$ cat src/rtl/uart_rx_ctrl.sv
// uart_rx_ctrl: oversampling receive controller for the serial MIDI input.
// It finds start and stop bits on the RX line and sequences an external
// LSB-first serial-in/parallel-out shift register through SR_CE/SR_CLR/SR_D.
// Good frames latch the register contents into DATA and pulse VALID.
// Bad stop bits pulse FRAME_ERR.
module uart_rx_ctrl #(
    parameter int W        = 8,
    parameter int BAUD_DIV = 1600
) (
    input  logic         CLK,
    input  logic         RST,
    input  logic         RX,
    output logic         SR_CE,
    output logic         SR_CLR,
    output logic         SR_DIR,
    output logic         SR_D,
    input  logic [W-1:0] SR_Q,
    output logic [W-1:0] DATA,
    output logic         VALID,
    output logic         FRAME_ERR,
    output logic         BUSY
);

    localparam int H  = BAUD_DIV / 2;
    localparam int CW = $clog2(BAUD_DIV + 1);
    localparam int BW = $clog2(W + 1);

    localparam logic [CW-1:0] CNT_HALF = CW'(H - 1);
    localparam logic [CW-1:0] CNT_FULL = CW'(BAUD_DIV - 1);
    localparam logic [BW-1:0] BIT_LAST = BW'(W - 1);

    typedef enum logic [2:0] {
        S_IDLE,
        S_START,
        S_DATA,
        S_STOP,
        S_WAIT_HI
    } state_t;

    state_t          state;
    state_t          stateNext;
    logic            rxMeta;
    logic            rxS;
    logic [CW-1:0]   cnt;
    logic [BW-1:0]   bitn;
    logic            cntClr;
    logic            bitnInc;
    logic            srCeNext;
    logic            srClrNext;
    logic            srDNext;
    logic            validNext;
    logic            frameErrNext;
    logic            dataLoad;

    // The register only ever shifts toward the LSB, so direction is fixed.
    assign SR_DIR = 1'b1;
    assign BUSY   = (state != S_IDLE);

    // Two-flop synchronizer; idles high so reset does not look like a start bit.
    always_ff @(posedge CLK or posedge RST) begin
        if (RST) begin
            rxMeta <= 1'b1;
            rxS    <= 1'b1;
        end else begin
            rxMeta <= RX;
            rxS    <= rxMeta;
        end
    end

    // State register.
    always_ff @(posedge CLK or posedge RST) begin
        if (RST) begin
            state <= S_IDLE;
        end else begin
            state <= stateNext;
        end
    end

    // Next-state logic; sampling points are half a bit into START and a full bit thereafter.
    always_comb begin
        stateNext    = state;
        cntClr       = 1'b0;
        bitnInc      = 1'b0;
        srCeNext     = 1'b0;
        srClrNext    = 1'b0;
        srDNext      = SR_D;
        validNext    = 1'b0;
        frameErrNext = 1'b0;
        dataLoad     = 1'b0;
        case (state)
            S_IDLE: begin
                if (!rxS) begin
                    stateNext = S_START;
                    srClrNext = 1'b1;
                end
            end
            S_START: begin
                if (cnt == CNT_HALF) begin
                    stateNext = rxS ? S_IDLE : S_DATA;
                end
            end
            S_DATA: begin
                if (cnt == CNT_FULL) begin
                    srCeNext = 1'b1;
                    srDNext  = rxS;
                    bitnInc  = 1'b1;
                    cntClr   = 1'b1;
                    if (bitn == BIT_LAST) begin
                        stateNext = S_STOP;
                    end
                end
            end
            S_STOP: begin
                if (cnt == CNT_FULL) begin
                    if (rxS) begin
                        dataLoad  = 1'b1;
                        validNext = 1'b1;
                        stateNext = S_IDLE;
                    end else begin
                        frameErrNext = 1'b1;
                        stateNext    = S_WAIT_HI;
                    end
                end
            end
            S_WAIT_HI: begin
                if (rxS) begin
                    stateNext = S_IDLE;
                end
            end
            default: begin
                stateNext = S_IDLE;
            end
        endcase
        if (stateNext != state) begin
            cntClr = 1'b1;
        end
    end

    // Bit-period counter restarts on every state change and after each data bit.
    always_ff @(posedge CLK or posedge RST) begin
        if (RST) begin
            cnt <= '0;
        end else if (cntClr) begin
            cnt <= '0;
        end else begin
            cnt <= cnt + CW'(1);
        end
    end

    // Data-bit index only advances while receiving data bits.
    always_ff @(posedge CLK or posedge RST) begin
        if (RST) begin
            bitn <= '0;
        end else if (state != S_DATA) begin
            bitn <= '0;
        end else if (bitnInc) begin
            bitn <= bitn + BW'(1);
        end
    end

    // Registered shift-register controls and status pulses.
    always_ff @(posedge CLK or posedge RST) begin
        if (RST) begin
            SR_CE     <= 1'b0;
            SR_CLR    <= 1'b0;
            SR_D      <= 1'b0;
            VALID     <= 1'b0;
            FRAME_ERR <= 1'b0;
        end else begin
            SR_CE     <= srCeNext;
            SR_CLR    <= srClrNext;
            SR_D      <= srDNext;
            VALID     <= validNext;
            FRAME_ERR <= frameErrNext;
        end
    end

    // Output byte is held until the next frame with a good stop bit.
    always_ff @(posedge CLK or posedge RST) begin
        if (RST) begin
            DATA <= '0;
        end else if (dataLoad) begin
            DATA <= SR_Q;
        end
    end

endmodule

$ cat config.mk
export PLATFORM = ihp-sg13g2
export DESIGN_NAME = uart_rx_ctrl
export DESIGN_NICKNAME = d
export VERILOG_FILES = /design/src/rtl/uart_rx_ctrl.sv
export SDC_FILE = /design/constraint.sdc
export NUM_CORES = 1
export LEC_CHECK = 0
export BUFFER_PORTS_ARGS = -buffer_cell sg13g2_buf_2
export CAP_MARGIN = 20
export CORE_MARGIN = 20
export CORE_UTILIZATION = 29
export CTS_CLUSTER_DIAMETER = 30
export DETAILED_ROUTE_END_ITERATION = 6
export PLACE_DENSITY_LB_ADDON = 0.25
export SETUP_SLACK_MARGIN = 0.5
export SYNTH_ARGS = -nofsm -noshare
export SYNTH_HDL_FRONTEND = slang
export SYNTH_SLANG_ARGS = --single-unit
$ cat constraint.sdc
create_clock -name CLK -period 1.16 [get_ports CLK]
set_input_delay 0.174 -clock CLK [delete_from_list [all_inputs] [get_ports CLK]]
set_output_delay 0.174 -clock CLK [all_outputs]
set_load 0.02 [all_outputs]
$ cat ihp-sg13g2_excerpts/config.mk
# Some lines of ihp-sg13g2/config.mk
# A value set with ?= is a default, which the design's own settings replace.
export DONT_USE_CELLS += \
sg13g2_lgcp_1 \
sg13g2_sighold \
sg13g2_slgcp_1 \
sg13g2_dfrbp_2
export IO_PLACER_V ?= Metal2
export IO_PLACER_H ?= Metal3
export CORE_MARGIN ?= 17.5
export PLACE_DENSITY ?= 0.65
export MIN_ROUTING_LAYER    ?= Metal2
export MAX_ROUTING_LAYER    ?= Metal5
$ cat ihp-sg13g2_excerpts/tech.lef
# Some lines of ihp-sg13g2/lef/sg13g2_tech.lef
LAYER Metal1
  TYPE ROUTING ;
  DIRECTION HORIZONTAL ;
  PITCH 0.42 ;
  WIDTH 0.16 ;
END Metal1
LAYER Metal2
  TYPE ROUTING ;
  DIRECTION VERTICAL ;
  PITCH 0.48 ;
  WIDTH 0.20 ;
END Metal2
LAYER Metal3
  TYPE ROUTING ;
  DIRECTION HORIZONTAL ;
  PITCH 0.42 ;
  WIDTH 0.20 ;
END Metal3
LAYER Metal4
  TYPE ROUTING ;
  DIRECTION VERTICAL ;
  PITCH 0.48 ;
  WIDTH 0.20 ;
END Metal4
LAYER Metal5
  TYPE ROUTING ;
  DIRECTION HORIZONTAL ;
  PITCH 0.42 ;
  WIDTH 0.20 ;
END Metal5
# Some lines of ihp-sg13g2/lef/sg13g2_stdcell.lef
SITE CoreSite
  CLASS CORE ;
  SIZE 0.48 BY 3.78 ;
END CoreSite
$ cat ihp-sg13g2_excerpts/setRC.tcl
# Some lines of ihp-sg13g2/setRC.tcl
# kohm/um and pF/um, for estimates until the routed wires are extracted.
set_layer_rc -layer Metal2 -resistance 2.53519E-03 -capacitance 1.69121E-04
set_layer_rc -layer Metal3 -resistance 1.54329E-03 -capacitance 1.82832E-04
set_layer_rc -layer Metal4 -resistance 6.31424E-04 -capacitance 1.66454E-04
set_layer_rc -layer Metal5 -resistance 6.84051E-04 -capacitance 8.57431E-05
set_wire_rc -signal -resistance 2.07259E-03 -capacitance 1.73072E-04
set_wire_rc -clock -resistance 2.48603E-03 -capacitance 1.44812E-04
$ cat ihp-sg13g2_excerpts/cells.lib
/* An excerpt, not the whole library; the values are those that the flow read. It holds, for a
   selection of cell families, the type with the most total area after synthesis (run 1). Some cells
   of the worst setup path after layout (run 1) are included. Some of that path's arcs have their
   delay table, with only the index points near the path's slews and loads. Of an arc's conditions,
   only those that set its delay on the path are kept. Everything else is left out. */
/* ihp-sg13g2/lib/sg13g2_stdcell_typ_1p20V_25C.lib */
library (sg13g2_stdcell_typ_1p20V_25C) {
  delay_model : table_lookup;
  capacitive_load_unit (1,pf);
  leakage_power_unit : "1pW";
  time_unit : "1ns";
  voltage_unit : "1V";
  nom_temperature : 25;
  nom_voltage : 1.2;
  operating_conditions (sg13g2_stdcell_typ_1p20V_25C) {
    process : 1;
    temperature : 25;
    voltage : 1.2;
  }
  lu_table_template (TIMING_DELAY_7x7ds1) {
    variable_1 : input_net_transition;
    variable_2 : total_output_net_capacitance;
  }
  cell (sg13g2_and2_1) {
    area : 9.072;
    cell_leakage_power : 137.61;
    pin (X) {
      direction : "output";
      function : "(A*B)";
    }
    pin (A) {
      direction : "input";
      capacitance : 0.00254256;
    }
    pin (B) {
      direction : "input";
      capacitance : 0.00253612;
    }
  }
  cell (sg13g2_and4_1) {
    area : 14.5152;
    pin (X) {
      direction : "output";
      function : "(A*B*C*D)";
      timing () {
        related_pin : "D";
        timing_sense : positive_unate;
        timing_type : combinational;
        cell_rise (TIMING_DELAY_7x7ds1) {
          index_1 ("0.0186, 0.0966, 0.174");
          index_2 ("0.001, 0.0234, 0.039");
          values ( \
            "0.139669, 0.222515, 0.268042", \
            "0.167619, 0.250848, 0.296248", \
            "0.188147, 0.272422, 0.317811" \
          );
        }
      }
    }
    pin (A) {
      direction : "input";
      capacitance : 0.00236977;
    }
    pin (B) {
      direction : "input";
      capacitance : 0.00249579;
    }
    pin (C) {
      direction : "input";
      capacitance : 0.00249119;
    }
    pin (D) {
      direction : "input";
      capacitance : 0.00249915;
    }
  }
  cell (sg13g2_buf_2) {
    area : 9.072;
    pin (X) {
      direction : "output";
      function : "A";
      timing () {
        related_pin : "A";
        timing_sense : positive_unate;
        timing_type : combinational;
        cell_fall (TIMING_DELAY_7x7ds1) {
          index_1 ("0.0966, 0.174");
          index_2 ("0.001, 0.0468");
          values ( \
            "0.0973287, 0.160149", \
            "0.121182, 0.185907" \
          );
        }
      }
    }
    pin (A) {
      direction : "input";
      capacitance : 0.00261926;
    }
  }
  cell (sg13g2_dfrbpq_1) {
    area : 48.9888;
    cell_leakage_power : 510.516;
    pin (Q) {
      direction : "output";
      function : "IQ";
    }
    pin (CLK) {
      direction : "input";
      capacitance : 0.00276968;
    }
    pin (D) {
      direction : "input";
      capacitance : 0.00141962;
    }
    pin (RESET_B) {
      direction : "input";
      capacitance : 0.00508666;
    }
    ff (IQ,IQN) {
      clear : "RESET_B'";
      clocked_on : "CLK";
      next_state : "D";
    }
  }
  cell (sg13g2_mux2_1) {
    area : 18.144;
    cell_leakage_power : 246.339;
    pin (X) {
      direction : "output";
      function : "(!S*A0)+(S*A1)";
      timing () {
        related_pin : "S";
        timing_sense : negative_unate;
        timing_type : combinational;
        when : "(A0 * !A1)";
        cell_fall (TIMING_DELAY_7x7ds1) {
          index_1 ("0.0186, 0.0966, 0.174");
          index_2 ("0.001, 0.0234");
          values ( \
            "0.138607, 0.204684", \
            "0.171992, 0.237997", \
            "0.193266, 0.259153" \
          );
        }
      }
    }
    pin (A0) {
      direction : "input";
      capacitance : 0.00278055;
    }
    pin (A1) {
      direction : "input";
      capacitance : 0.00288461;
    }
    pin (S) {
      direction : "input";
      capacitance : 0.00505031;
    }
  }
  cell (sg13g2_nand3_1) {
    area : 9.072;
    pin (Y) {
      direction : "output";
      function : "!(A*B*C)";
      timing () {
        related_pin : "A";
        timing_sense : negative_unate;
        timing_type : combinational;
        cell_fall (TIMING_DELAY_7x7ds1) {
          index_1 ("0.0186, 0.0966");
          index_2 ("0.001, 0.0234, 0.039");
          values ( \
            "0.0439296, 0.180243, 0.273306", \
            "0.0694206, 0.217081, 0.310674" \
          );
        }
      }
    }
    pin (A) {
      direction : "input";
      capacitance : 0.00287977;
    }
    pin (B) {
      direction : "input";
      capacitance : 0.00300949;
    }
    pin (C) {
      direction : "input";
      capacitance : 0.00297917;
    }
  }
  cell (sg13g2_nor2_1) {
    area : 7.2576;
    cell_leakage_power : 82.9235;
    pin (Y) {
      direction : "output";
      function : "!(A+B)";
    }
    pin (A) {
      direction : "input";
      capacitance : 0.00304068;
    }
    pin (B) {
      direction : "input";
      capacitance : 0.00291906;
    }
  }
  cell (sg13g2_xnor2_1) {
    area : 14.5152;
    cell_leakage_power : 194.767;
    pin (Y) {
      direction : "output";
      function : "!(A^B)";
    }
    pin (A) {
      direction : "input";
      capacitance : 0.00562179;
    }
    pin (B) {
      direction : "input";
      capacitance : 0.00508831;
    }
  }
}
## Yosys cells after proc, flatten, opt, wreduce, memory -nomap -nowiden

Cells that the tools add are included.
Widths: inputs -> output; s select.

- Muxes and demuxes: 22
- Add/sub/neg operators: 2
- Equal/unequal tests: 9
- Reductions and logical operators: 4

Operators with widths:

| kind | number |
|---|---|
| $mux 3 | 7 |
| $pmux 3 s5 | 1 |
| $add 11x1->11 const B | 1 |
| $eq 11x10->1 const B | 1 |
| $eq 11x11->1 const B | 1 |
| $mux 11 | 1 |
| $mux 1 | 10 |
| $mux 4 | 2 |
| $eq 3x2->1 const B | 2 |
| $add 4x1->4 const B | 1 |
| $eq 4x3->1 const B | 1 |
| $eq 3x1->1 const B | 1 |
| $eq 3x3->1 const B | 1 |
| $logic_not 3->1 | 1 |
| $ne 3x2->1 const B | 1 |
| $ne 3x3->1 | 1 |
| $reduce_bool 3->1 | 1 |
| $mux 2 | 1 |
| $reduce_and 2->1 | 1 |
| $reduce_bool 2->1 | 1 |

- Input bits: 11
- Output and inout port bits: 15
- Word-level logic and storage cells: 48
- Register bits: 33

## Logic depth before layout (Yosys ltp)

Gate-level depths: netlist (run 1).

- Depth after elaboration: 7
- Mapped depth: 6

## Worst setup path after synthesis (run 1)

Ideal clock, no wire load.

- Path type: register to register
- From: reg cnt[0]
- To: reg DATA[0]
- Data required time: 1.041 ns
- Slack: -0.048 ns
- Arrival: 1.090 ns
- Path buffers: 1
- Stages on the path, launching flop included: 7
- Library setup time: 0.119 ns
- Period minus slack after synthesis: 1.208 ns
- Path through: dfrbpq_1 > and4_1 > nand3_1 > nor2_2 > nand3_1 > buf_4 > mux2_1

- Word-level cells in the longest chain between the ends: 3

RTL lines:

| item | line | RTL |
|---|---|---|
| start: declaration | 44 | `logic [CW-1:0] cnt;` |
| start signal: assignment | 146 | `cnt <= cnt + CW'(1);` |
| $eq 11x11->1 | 114 | `if (cnt == CNT_FULL) begin` |
| $mux 1 | 114 |  |
| $mux 1 | 90 | `case (state)` |
| end signal: assignment | 181 | `DATA <= '0;` |
| end signal: assignment | 183 | `DATA <= SR_Q;` |
| end: declaration | 18 | `output logic [W-1:0] DATA,` |

No other way between the ends.
A chain may end at the register's enable or synchronous reset.

## Worst setup path in the final report (run 1)

- From: reg cnt[3]
- To: reg SR_D

- Word-level cells in the longest chain between the ends: 2

RTL lines:

| item | line | RTL |
|---|---|---|
| $eq 11x11->1 | 103 | `if (cnt == CNT_FULL) begin` |
| $reduce_and 2->1 (no line) | -- |  |
| end signal: assignment | 172 | `SR_D <= srDNext;` |
| end: declaration | 16 | `output logic SR_D,` |

No other way between the ends.

## The excerpt's cells in the synthesized netlist (run 1)

Cells by type:

| library cell | number | area (um2) |
|---|---|---|
| dfrbpq_1 | 33 | 1616.6 |
| mux2_1 | 9 | 163.3 |
| xnor2_1 | 10 | 145.2 |
| nor2_1 | 13 | 94.3 |
| and2_1 | 10 | 90.7 |
| nand3_1 | 6 | 54.4 |
| and4_1 | 1 | 14.5 |
| types not in the excerpt (20) | 52 | 477.1 |
| all cells | 134 | 2656.2 |

## Worst setup path after layout (run 1), arc by arc

With extracted wires. A load is pins plus wire; the timer also models wire resistance, so a delay can differ from the table's value at that load.

- Path type: register to register
- Clock arrival at the launching flip-flop: 0.2211 ns

Arc by arc:

| library cell | pins | edge in and out | wire delay to the input (ns) | input slew (ns) | output load (pF) | arc delay (ns) |
|---|---|---|---|---|---|---|
| dfrbpq_2 | CLK->Q | rise->rise | 0.0000 | 0.0387 | 0.0074 | 0.1871 |
| and4_1 | D->X | rise->rise | 0.0000 | 0.0302 | 0.0096 | 0.1755 |
| nand3_1 | A->Y | rise->fall | 0.0001 | 0.0619 | 0.0128 | 0.1331 |
| buf_2 | A->X | fall->fall | 0.0001 | 0.1286 | 0.0161 | 0.1282 |
| or2_2 | B->X | fall->fall | 0.0001 | 0.0397 | 0.0258 | 0.1660 |
| nor2_2 | B->Y | fall->rise | 0.0003 | 0.0663 | 0.0079 | 0.0672 |
| mux2_1 | S->X | rise->fall | 0.0000 | 0.0677 | 0.0021 | 0.1629 |

- Arrival: 1.2418 ns
- Data required time: 1.2692 ns
- Slack: 0.0274 ns

==> flow_summary.json, run 1 <==
{
  "wl_metal2_mm": 3.006,
  "drt-initial-drc-count": 61,
  "min_to": "rxMeta",
  "cts_root_buf": "buf_4",
  "p_sw_uw": 497.6,
  "antenna_left": 0,
  "fin_area_um2": 3634,
  "peakVddDrop_uv": 5722,
  "r2r_slack_ns": 0.03,
  "critPathKind": "flop to flop",
  "place_ws_ns": -0.01491,
  "setup_violations": 0,
  "internal_power_mw": 2.207,
  "slowest_delay_ns": 0.19,
  "rr_startpoint": "cnt[3]",
  "path_clk_slew_ns": 0.04,
  "wl_metal3_mm": 1.790,
  "power.share.switching": 0.1839,
  "required_ns": 1.27,
  "nWellTaps": 0,
  "htreeDepth": 3,
  "pwr-share-seq": 0.650,
  "row_count": 24,
  "io_pins": 26,
  "tightest_slew_ns": 0.2257,
  "synth_top_area_cell": "dfrbpq_1",
  "synth_area_leaders": "dfrbpq_1 (61%), mux2_1 (6.1%), xnor2_1 (5.5%)",
  "netlist_instances": 134,
  "drcViolationCount": 0,
  "core-area_um2": 8666,
  "critPathCaptureType": "flop",
  "first_global_vias": 1186,
  "grt_use_total": 0.03892,
  "hpwlAfterDp_mm": 3.514,
  "hold_start": "RX",
  "synth_top_area_share": 0.6086,
  "whs_path_depth": 2,
  "max_freq_mhz": 882.9,
  "critPathSlowestCell": "dfrbpq_2",
  "clkLatencyLatePin_ns": 0.22,
  "routed_via_density": 5.395,
  "initial_core_util": 0.3065,
  "post_drt_wl_per_cell_um": 23.13,
  "setup_slack_ns": 0.02743,
  "fin_crit_ns": 1.133,
  "cp_max_fo": 5,
  "start_kind": "flop",
  "clock_path_buffers": 2,
  "antenna_found_initial": 0,
  "drt_pass1_iterations": 3,
  "synth-seq-area-share": 0.6086,
  "critPathBufInv": 1,
  "ys_types": 27,
  "fin_util": 0.4194,
  "power_frac_comb": 0.131,
  "grt_max_degree": 9,
  "hold_viol_final": 0,
  "setup_tns_ns": 0,
  "die_y_um": 135.7,
  "cts_tree": "done",
  "drive_above_1_share": 0.3476,
  "drv_fanout": 0,
  "skew_ns": 0.003624,
  "place_congestion": 0.4766,
  "reg2regPathDepth": 6,
  "cp.arrival_ns": 1.24,
  "critical_path.top_delay_family": "simple AND/OR/NAND/NOR gates",
  "route.metal4.wl_um": 60,
  "status": "finished clean",
  "power_frac_clock": 0.219,
  "io_buffer_count": 24,
  "die_w_um": 135.7,
  "antennaDiodeCount": 0,
  "hold_buffers": 0,
  "clock_sinks": 33,
  "slew-limit-headroom": 0.9100,
  "grt_overflow": 0,
  "numCtsBuffers": 9,
  "wl_mm": 4.858,
  "maxCapViolCount": 0,
  "syn_nets": 145,
  "yosysWarningCount": 1,
  "vias": 1133,
  "rsz0062_at_grt": "yes",
  "grt_first_pass_wirelength_mm": 7.452,
  "synth.most_common_cell": "dfrbpq_1",
  "synth-seq-cells": 33,
  "slew_viol_final": 0,
  "cellPowerDensity_nw_per_um2": 744.4,
  "leakage_nw": 338.1,
  "yosys-top-cells-count": "dfrbpq_1 (33), nor2_1 (13), and2_1 (10), xnor2_1 (10)",
  "fp.dieArea_um2": 18420,
  "crit_path_cell_trace": "and4_1 > nand3_1 > buf_2 > or2_2 > nor2_2 > mux2_1",
  "regToRegEndpoint": "SR_D",
  "synth_flop_cell": "dfrbpq_1",
  "fin_nets": 216,
  "synth_area_um2": 2656,
  "period_share": 0.9764,
  "area_delta_synth_final_pct": 36.82,
  "avgSynthCellArea_um2": 19.82,
  "dpl-instance-area_um2": 3066,
  "hold_path.class": "primary input to flop"
}
## flip-flops by register name, indices dropped and copies added, names as in the netlist
signal	count
DATA	8
FRAME_ERR	1
SR_CE	1
SR_CLR	1
SR_D	1
VALID	1
bitn	4
cnt	11
rxMeta	1
rxS	1
state	3
## logic make-up after synthesis
logic type      after synthesis  share of synthesized area
buf+inv                      12                    0.02937
compound gates               10                    0.03824
xor+xnor                     13                    0.07104
flops                        33                     0.6086
mux                           9                    0.06148
other cells                   1                   0.002732
simple gates                 56                     0.1885
## timing repair
item                                    4_1_cts  5_1_grt
endpoints found under the setup margin       44       45
pin swaps                                    10        7
setup buffers                                 9        6
gates resized for setup                      33       11
## cells in the final DEF, fill, tap and decap left out
cell type and instances:
and4_1 1, a21o_1 1, a21oi_2 2, inv_1 14, a21oi_1 2, buf_8 15, or3_1 1, nor2_2 3
nand3_1 6, xnor2_1 10, buf_2 18, mux2_1 9, and3_1 1, inv_2 2, nor2_1 11, tiehi 1
and2_1 10, nor3_2 2, nand3b_1 1, a221oi_1 1, or2_2 1, nor4_2 2, xor2_1 3, buf_1 29
nand2_2 2, nand2_1 4, buf_4 10, dfrbpq_2 16, o21ai_1 3, nor3_1 5, a22oi_1 1, dfrbpq_1 17
nand4_1 3, nor2b_1 3
## metal layers
layer | global-route usage | part of all wire | vias up
Metal1 | - | - | 622
Metal2 | 0.1069 | 0.62 | 501
Metal3 | 0.05458 | 0.37 | 10
Metal4 | 0.0007786 | 0.012 | 0
Metal5 | 0 | 0 | -
## final cells by class
type,instances,area (µm²)
Clock buffer,9,130.6
Clock inverter,7,38.10
Fill cell,531,5031
Inverter,9,52.62
Multi-Input combinational cell,88,1018
Sequential cell,33,1646
Tie cell,1,7.258
Timing Repair Buffer,63,742.1
## how the worst max path moves through the flow
stage | depth (start not counted) | start | endpoint | slack, ns
after floorplan | 6 | cnt[2] | DATA[0] | 0.007
after global placement | 7 | cnt[3] | cnt[10] | 0.01
after detailed placement | 7 | cnt[3] | cnt[7] | -0.01
after CTS | 7 | cnt[2] | cnt[7] | 0.01
after global routing | 6 | cnt[3] | SR_D | -0.04
final | 6 | cnt[3] | SR_D | 0.03
## power groups by stage
stage	Combinational (mW)	Clock, mW	Sequential [mW]
global route	0.391	0.663	1.77
global placement	0.293	0	1.76
detailed placement	0.309	0	1.76
finish	0.356	0.592	1.76
CTS	0.339	0.606	1.76
floorplan	0.171	0	1.78
## worst reg2reg max path: stages, from the launching register on
cell and delay, ns:
dfrbpq_2 0.19, and4_1 0.18, nand3_1 0.13, buf_2 0.13, or2_2 0.17, nor2_2 0.07
mux2_1 0.16
## per-stage QoR
| stage | total power [mW] | hold WS [ns] | instances |
|---|---|---|---|
| global route | 2.819 | 0.03020 | 210 |
| finish | 2.705 | 0.05752 | 210 |
| CTS | 2.701 | 0.04754 | 204 |
| floorplan | 1.953 | 0.1836 | 134 |
| global placement | 2.052 | 0.1890 | 179 |
| detailed placement | 2.071 | 0.1897 | 179 |
(Power assumes the default switching activity.)
==> run 2: changes to the inputs <==
- clock period: 1.16 -> 1.1 ns (I/O delays scaled with it)
==> run 2 against run 1 <==
  * The flow now finishes with violations (negative setup slack)
  * Clock skew rose by 0.0017 ns
  * Sequential share of layout area fell by 2.1 points
  * Total power rose by 6.3%
  * Register-to-register slack got worse by 0.06 ns
  * Combinational power rose by 13%
  * Critical path type unchanged
  * Largest cell class unchanged
==> flow_summary.json, run 2 (synthesized netlist as in run 1, its figures left out) <==
{
  "status": "finished, violations left",
  "violations": "negative setup slack",
  "routed_via_density": 5.216,
  "grt.metal2_usage": 0.1069,
  "wl_metal3_mm": 1.913,
  "vias": 1210,
  "first_global_vias": 1294,
  "die_w_um": 135.7,
  "critPathKind": "flop to flop",
  "slew_viol_final": 0,
  "cp.arrival_ns": 1.24,
  "io_buffer_count": 24,
  "reg2regPathDepth": 6,
  "fp.dieArea_um2": 18420,
  "antenna_left": 0,
  "use_metal3": 0.05695,
  "leakage_nw": 326.7,
  "regMostFlops": "cnt",
  "tightest_slew_ns": 0.2327,
  "slew-limit-headroom": 0.9072,
  "skew_ns": 0.005341,
  "grt_max_degree": 9,
  "fillers": 530,
  "grt_first_pass_wirelength_mm": 7.754,
  "period_share": 1.033,
  "drcViolationCount": 0,
  "place_congestion": 0.4708,
  "htreeDepth": 3,
  "hold_viol_final": 0,
  "final_common_cell": "buf_1",
  "clock_path_buffers": 2,
  "row_count": 24,
  "route.metal4.wl_um": 21,
  "initial_core_util": 0.3065,
  "nWellTaps": 0,
  "cellPowerDensity_nw_per_um2": 756.8,
  "final_cell_mix": "buf_1 (49), dfrbpq_1 (19), buf_2 (18)",
  "antennaDiodeCount": 0,
  "antenna_found_initial": 0,
  "fin_nets": 238,
  "clkLatencyLatePin_ns": 0.22,
  "hpwlAfterDp_mm": 3.411,
  "area_delta_synth_final_pct": 43.10,
  "core-area_um2": 8666,
  "top_usage_layer": "Metal2",
  "wl_metal2_mm": 3.015,
  "required_ns": 1.20,
  "setup_violations": 15,
  "maxCapViolCount": 0,
  "total_power_mw": 2.877,
  "fin_crit_ns": 1.136,
  "grt_overflow": 0,
  "placedCellCount": 186,
  "crit_start": "cnt[0]",
  "grt_use_total": 0.03943,
  "path_clk_slew_ns": 0.04,
  "wl_mm": 4.950,
  "setup_slack_ns": -0.03630,
  "post_drt_wl_per_cell_um": 21.34,
  "whs_path_depth": 2,
  "drive_above_1_share": 0.3103,
  "io_pins": 26,
  "numCtsBuffers": 9,
  "rr_startpoint": "cnt[0]",
  "peakVddDrop_uv": 10630,
  "hold_start": "RX",
  "die_y_um": 135.7,
  "rsz0062_at_grt": "yes",
  "hold_path.class": "primary input to flop",
  "clock_sinks": 33,
  "top_regs": "cnt (11), DATA (8), bitn (4)",
  "drt_pass1_iterations": 3,
  "max_freq_mhz": 880.0,
  "cp_max_fo": 5,
  "hold_buffers": 0,
  "largest_register_ffs": 11,
  "fin_util": 0.4387,
  "start_kind": "flop",
  "use_metal4": 0,
  "cts_root_buf": "buf_4",
  "critPathCaptureType": "flop",
  "cts_tree": "done",
  "drv_fanout": 0,
  "drt-initial-drc-count": 45,
  "fin_cells": 232
}
==> run 2: cell count changes in the layout (fill, tap and decap cells not counted), moves of 2 or more <==
cell | previous run | this run
buf_1 | 29 | 49
buf_4 | 10 | 12
dfrbpq_1 | 17 | 19
dfrbpq_2 | 16 | 14
inv_2 | 2 | 0
==> run 2: area by class of cell <==
cell class / instances / area [µm²] / share of cell area
Sequential cell: 33 / 1642 / 0.4320
Clock buffer: 9 / 130.6 / 0.03437
Inverter: 9 / 54.43 / 0.01432
Tie cell: 1 / 7.258 / 0.001909
Clock inverter: 7 / 38.10 / 0.01002
Multi-Input combinational cell: 88 / 1012 / 0.2663
Timing Repair Buffer: 85 / 916.3 / 0.2410
==> run 2: path summary, 6_finish.rpt <==
check	endpoint	slack (ns)
max reg2reg	SR_D	-0.04
min in group asynchronous	DATA[4]	0.18
max in group asynchronous	DATA[1]	0.62
min	rxMeta	0.05
max	SR_D	-0.04
min reg2reg	rxS	0.19
==> run 2: power breakdown <==
part	internal, mW	switching, mW	total (mW)
clock network	0.318	0.289	0.607
registers	1.81	0.0606	1.87
logic	0.234	0.168	0.403
==> run 2: layer usage <==
metal	vias to the layer above	part of all wire
Metal3	2	0.39
Metal1	665	-
Metal2	543	0.61
Metal5	-	0
Metal4	0	0.0042
==> run 2: what timing repair did <==
action	in CTS	in global routing
gates resized for setup	38	5
setup endpoints to repair	45	45
setup buffers	19	11
pin swaps	6	11
==> run 2: critical path, cell delays in order, from the launching register on <==
cell	delay, ns
dfrbpq_2	0.19
and4_1	0.17
nand3_1	0.14
buf_4	0.12
or2_2	0.17
nor2_2	0.07
mux2_1	0.16
==> run 2: per-stage QoR <==
| step | area (µm²) | hold slack [ns] | setup TNS (ns) | setup WS (ns) |
|---|---|---|---|---|
| 2_1_floorplan | 2685 | 0.1836 | -0.4726 | -0.05280 |
| 3_3_place_gp | 3121 | 0.1850 | -0.2415 | -0.03266 |
| 3_5_place_dp | 3121 | 0.1842 | -0.4683 | -0.05313 |
| 4_1_cts | 3709 | 0.04123 | -0.07277 | -0.02535 |
| 5_1_grt | 3801 | 0.03440 | -1.729 | -0.1021 |
| 6_report | 3801 | 0.05336 | -0.1262 | -0.03630 |
==> run 3: changes to the inputs <==
- SKIP_CTS_REPAIR_TIMING: not set -> 1
==> run 3 against run 2 <==
  * The flow still finishes with violations (negative setup slack)
  * Non-clock buffer count down 10
  * Via count decreased by 2.3%
  * Clock power about the same
==> flow_summary.json, run 3 (synthesized netlist as in run 1, its figures left out) <==
{
  "status": "finished, violations left",
  "violations": "negative setup slack",
  "reg2regPathDepth": 6,
  "setup_violations": 3,
  "clock_sinks": 33,
  "regMostFlops": "cnt",
  "crit_path_cell_trace": "and4_1 > nand3_1 > buf_4 > or2_2 > nor2_2 > mux2_1",
  "final_common_cell": "buf_1",
  "rsz0062_at_grt": "yes",
  "peakVddDrop_uv": 10670,
  "numCtsBuffers": 9,
  "required_ns": 1.20,
  "cp_max_fo": 5,
  "nWellTaps": 0,
  "drt-initial-drc-count": 42,
  "tightest_slew_ns": 0.2180,
  "dpl-instance-area_um2": 3121,
  "place_congestion": 0.4708,
  "cellPowerDensity_nw_per_um2": 765.6,
  "hpwlAfterDp_mm": 3.411,
  "grt_max_degree": 9,
  "drv_fanout": 0,
  "slew_viol_final": 0,
  "leakage_nw": 331.8,
  "largest_register_ffs": 11,
  "crit_start": "cnt[0]",
  "hold_path.class": "primary input to flop",
  "fin_nets": 228,
  "core-area_um2": 8666,
  "slowest_delay_ns": 0.19,
  "regToRegEndpoint": "SR_D",
  "antenna_left": 0,
  "total_power_mw": 2.860,
  "critPathSlowestCell": "dfrbpq_2",
  "fin_util": 0.4311,
  "cts_root_buf": "buf_4",
  "die_y_um": 135.7,
  "cp.depth": 6,
  "setup_tns_ns": -0.03931,
  "cts_tree": "done",
  "initial_core_util": 0.3065,
  "hold_start": "RX",
  "row_count": 24,
  "critPathBufInv": 1,
  "io_pins": 26,
  "hold_viol_final": 0,
  "drt_pass1_iterations": 4,
  "maxCapViolCount": 0,
  "post_drt_wl_per_cell_um": 21.90,
  "critical_path.top_delay_family": "simple AND/OR/NAND/NOR gates",
  "r2r_slack_ns": -0.02,
  "grt_first_pass_wirelength_mm": 7.185,
  "antennaDiodeCount": 0,
  "io_buffer_count": 24,
  "crit_end": "SR_D",
  "final_cell_mix": "buf_1 (42), dfrbpq_1 (20), inv_1 (15), buf_2 (15), buf_8 (15)",
  "path_clk_slew_ns": 0.04,
  "slew-limit-headroom": 0.9131,
  "die_w_um": 135.7,
  "first_global_vias": 1206,
  "vias": 1182,
  "start_kind": "flop",
  "critPathKind": "flop to flop",
  "drive_above_1_share": 0.3153,
  "routed_via_density": 5.324,
  "setup_slack_ns": -0.02262,
  "cp.arrival_ns": 1.22,
  "rr_startpoint": "cnt[0]",
  "fin_area_um2": 3736,
  "top_regs": "cnt (11), DATA (8), bitn (4)",
  "grt_use_total": 0.03656,
  "htreeDepth": 3,
  "max_freq_mhz": 890.8,
  "fin_crit_ns": 1.123,
  "period_share": 1.021,
  "place_ws_ns": -0.05313,
  "fp.dieArea_um2": 18420,
  "clock_path_buffers": 2,
  "area_delta_synth_final_pct": 40.64,
  "skew_ns": 0.006060,
  "grt_overflow": 0,
  "wl_mm": 4.861,
  "drcViolationCount": 0,
  "clkLatencyLatePin_ns": 0.22,
  "whs_path_depth": 2,
  "critPathCaptureType": "flop",
  "antenna_found_initial": 0
}
## run 3: cell types whose count changed in the layout (fill, tap and decap cells not counted)
cell,previous run,this run
buf_1,49,42
buf_2,18,15
dfrbpq_1,19,20
dfrbpq_2,14,13
nor3_1,4,2
nor3_2,3,5
## run 3: report_power, final
part           switching (mW)  total, mW  internal (mW)
Clock                   0.288      0.606          0.318
Combinational           0.165      0.391          0.226
Sequential             0.0601       1.86           1.80
## run 3: stage by stage
step	hold slack [ns]	cells
2_1_floorplan	0.1836	134
3_3_place_gp	0.1850	186
3_5_place_dp	0.1842	186
4_1_cts	0.04124	202
5_1_grt	0.03436	222
6_report	0.05240	222
## run 3: area by class of cell
type,instances,area [µm²]
Inverter,9,54.43
Clock inverter,7,38.10
Timing Repair Buffer,75,838.3
Tie cell,1,7.258
Sequential cell,33,1640
Clock buffer,9,130.6
Multi-Input combinational cell,88,1027
Fill cell,523,4930
## run 3: per-layer routing
| metal | track usage | up-vias | routed length [µm] |
|---|---|---|---|
| Metal1 | - | 646 | - |
| Metal5 | 0 | - | 0 |
| Metal2 | 0.09395 | 522 | 2930 |
| Metal3 | 0.05675 | 14 | 1872 |
| Metal4 | 0 | 0 | 58 |
## run 3: worst min-delay path by stage
| stage | to | slack [ns] |
|---|---|---|
| floorplan | rxS | 0.18 |
| global placement | rxS | 0.18 |
| detailed placement | rxS | 0.18 |
| CTS | rxMeta | 0.04 |
| global route | rxMeta | 0.03 |
| finish | rxMeta | 0.05 |
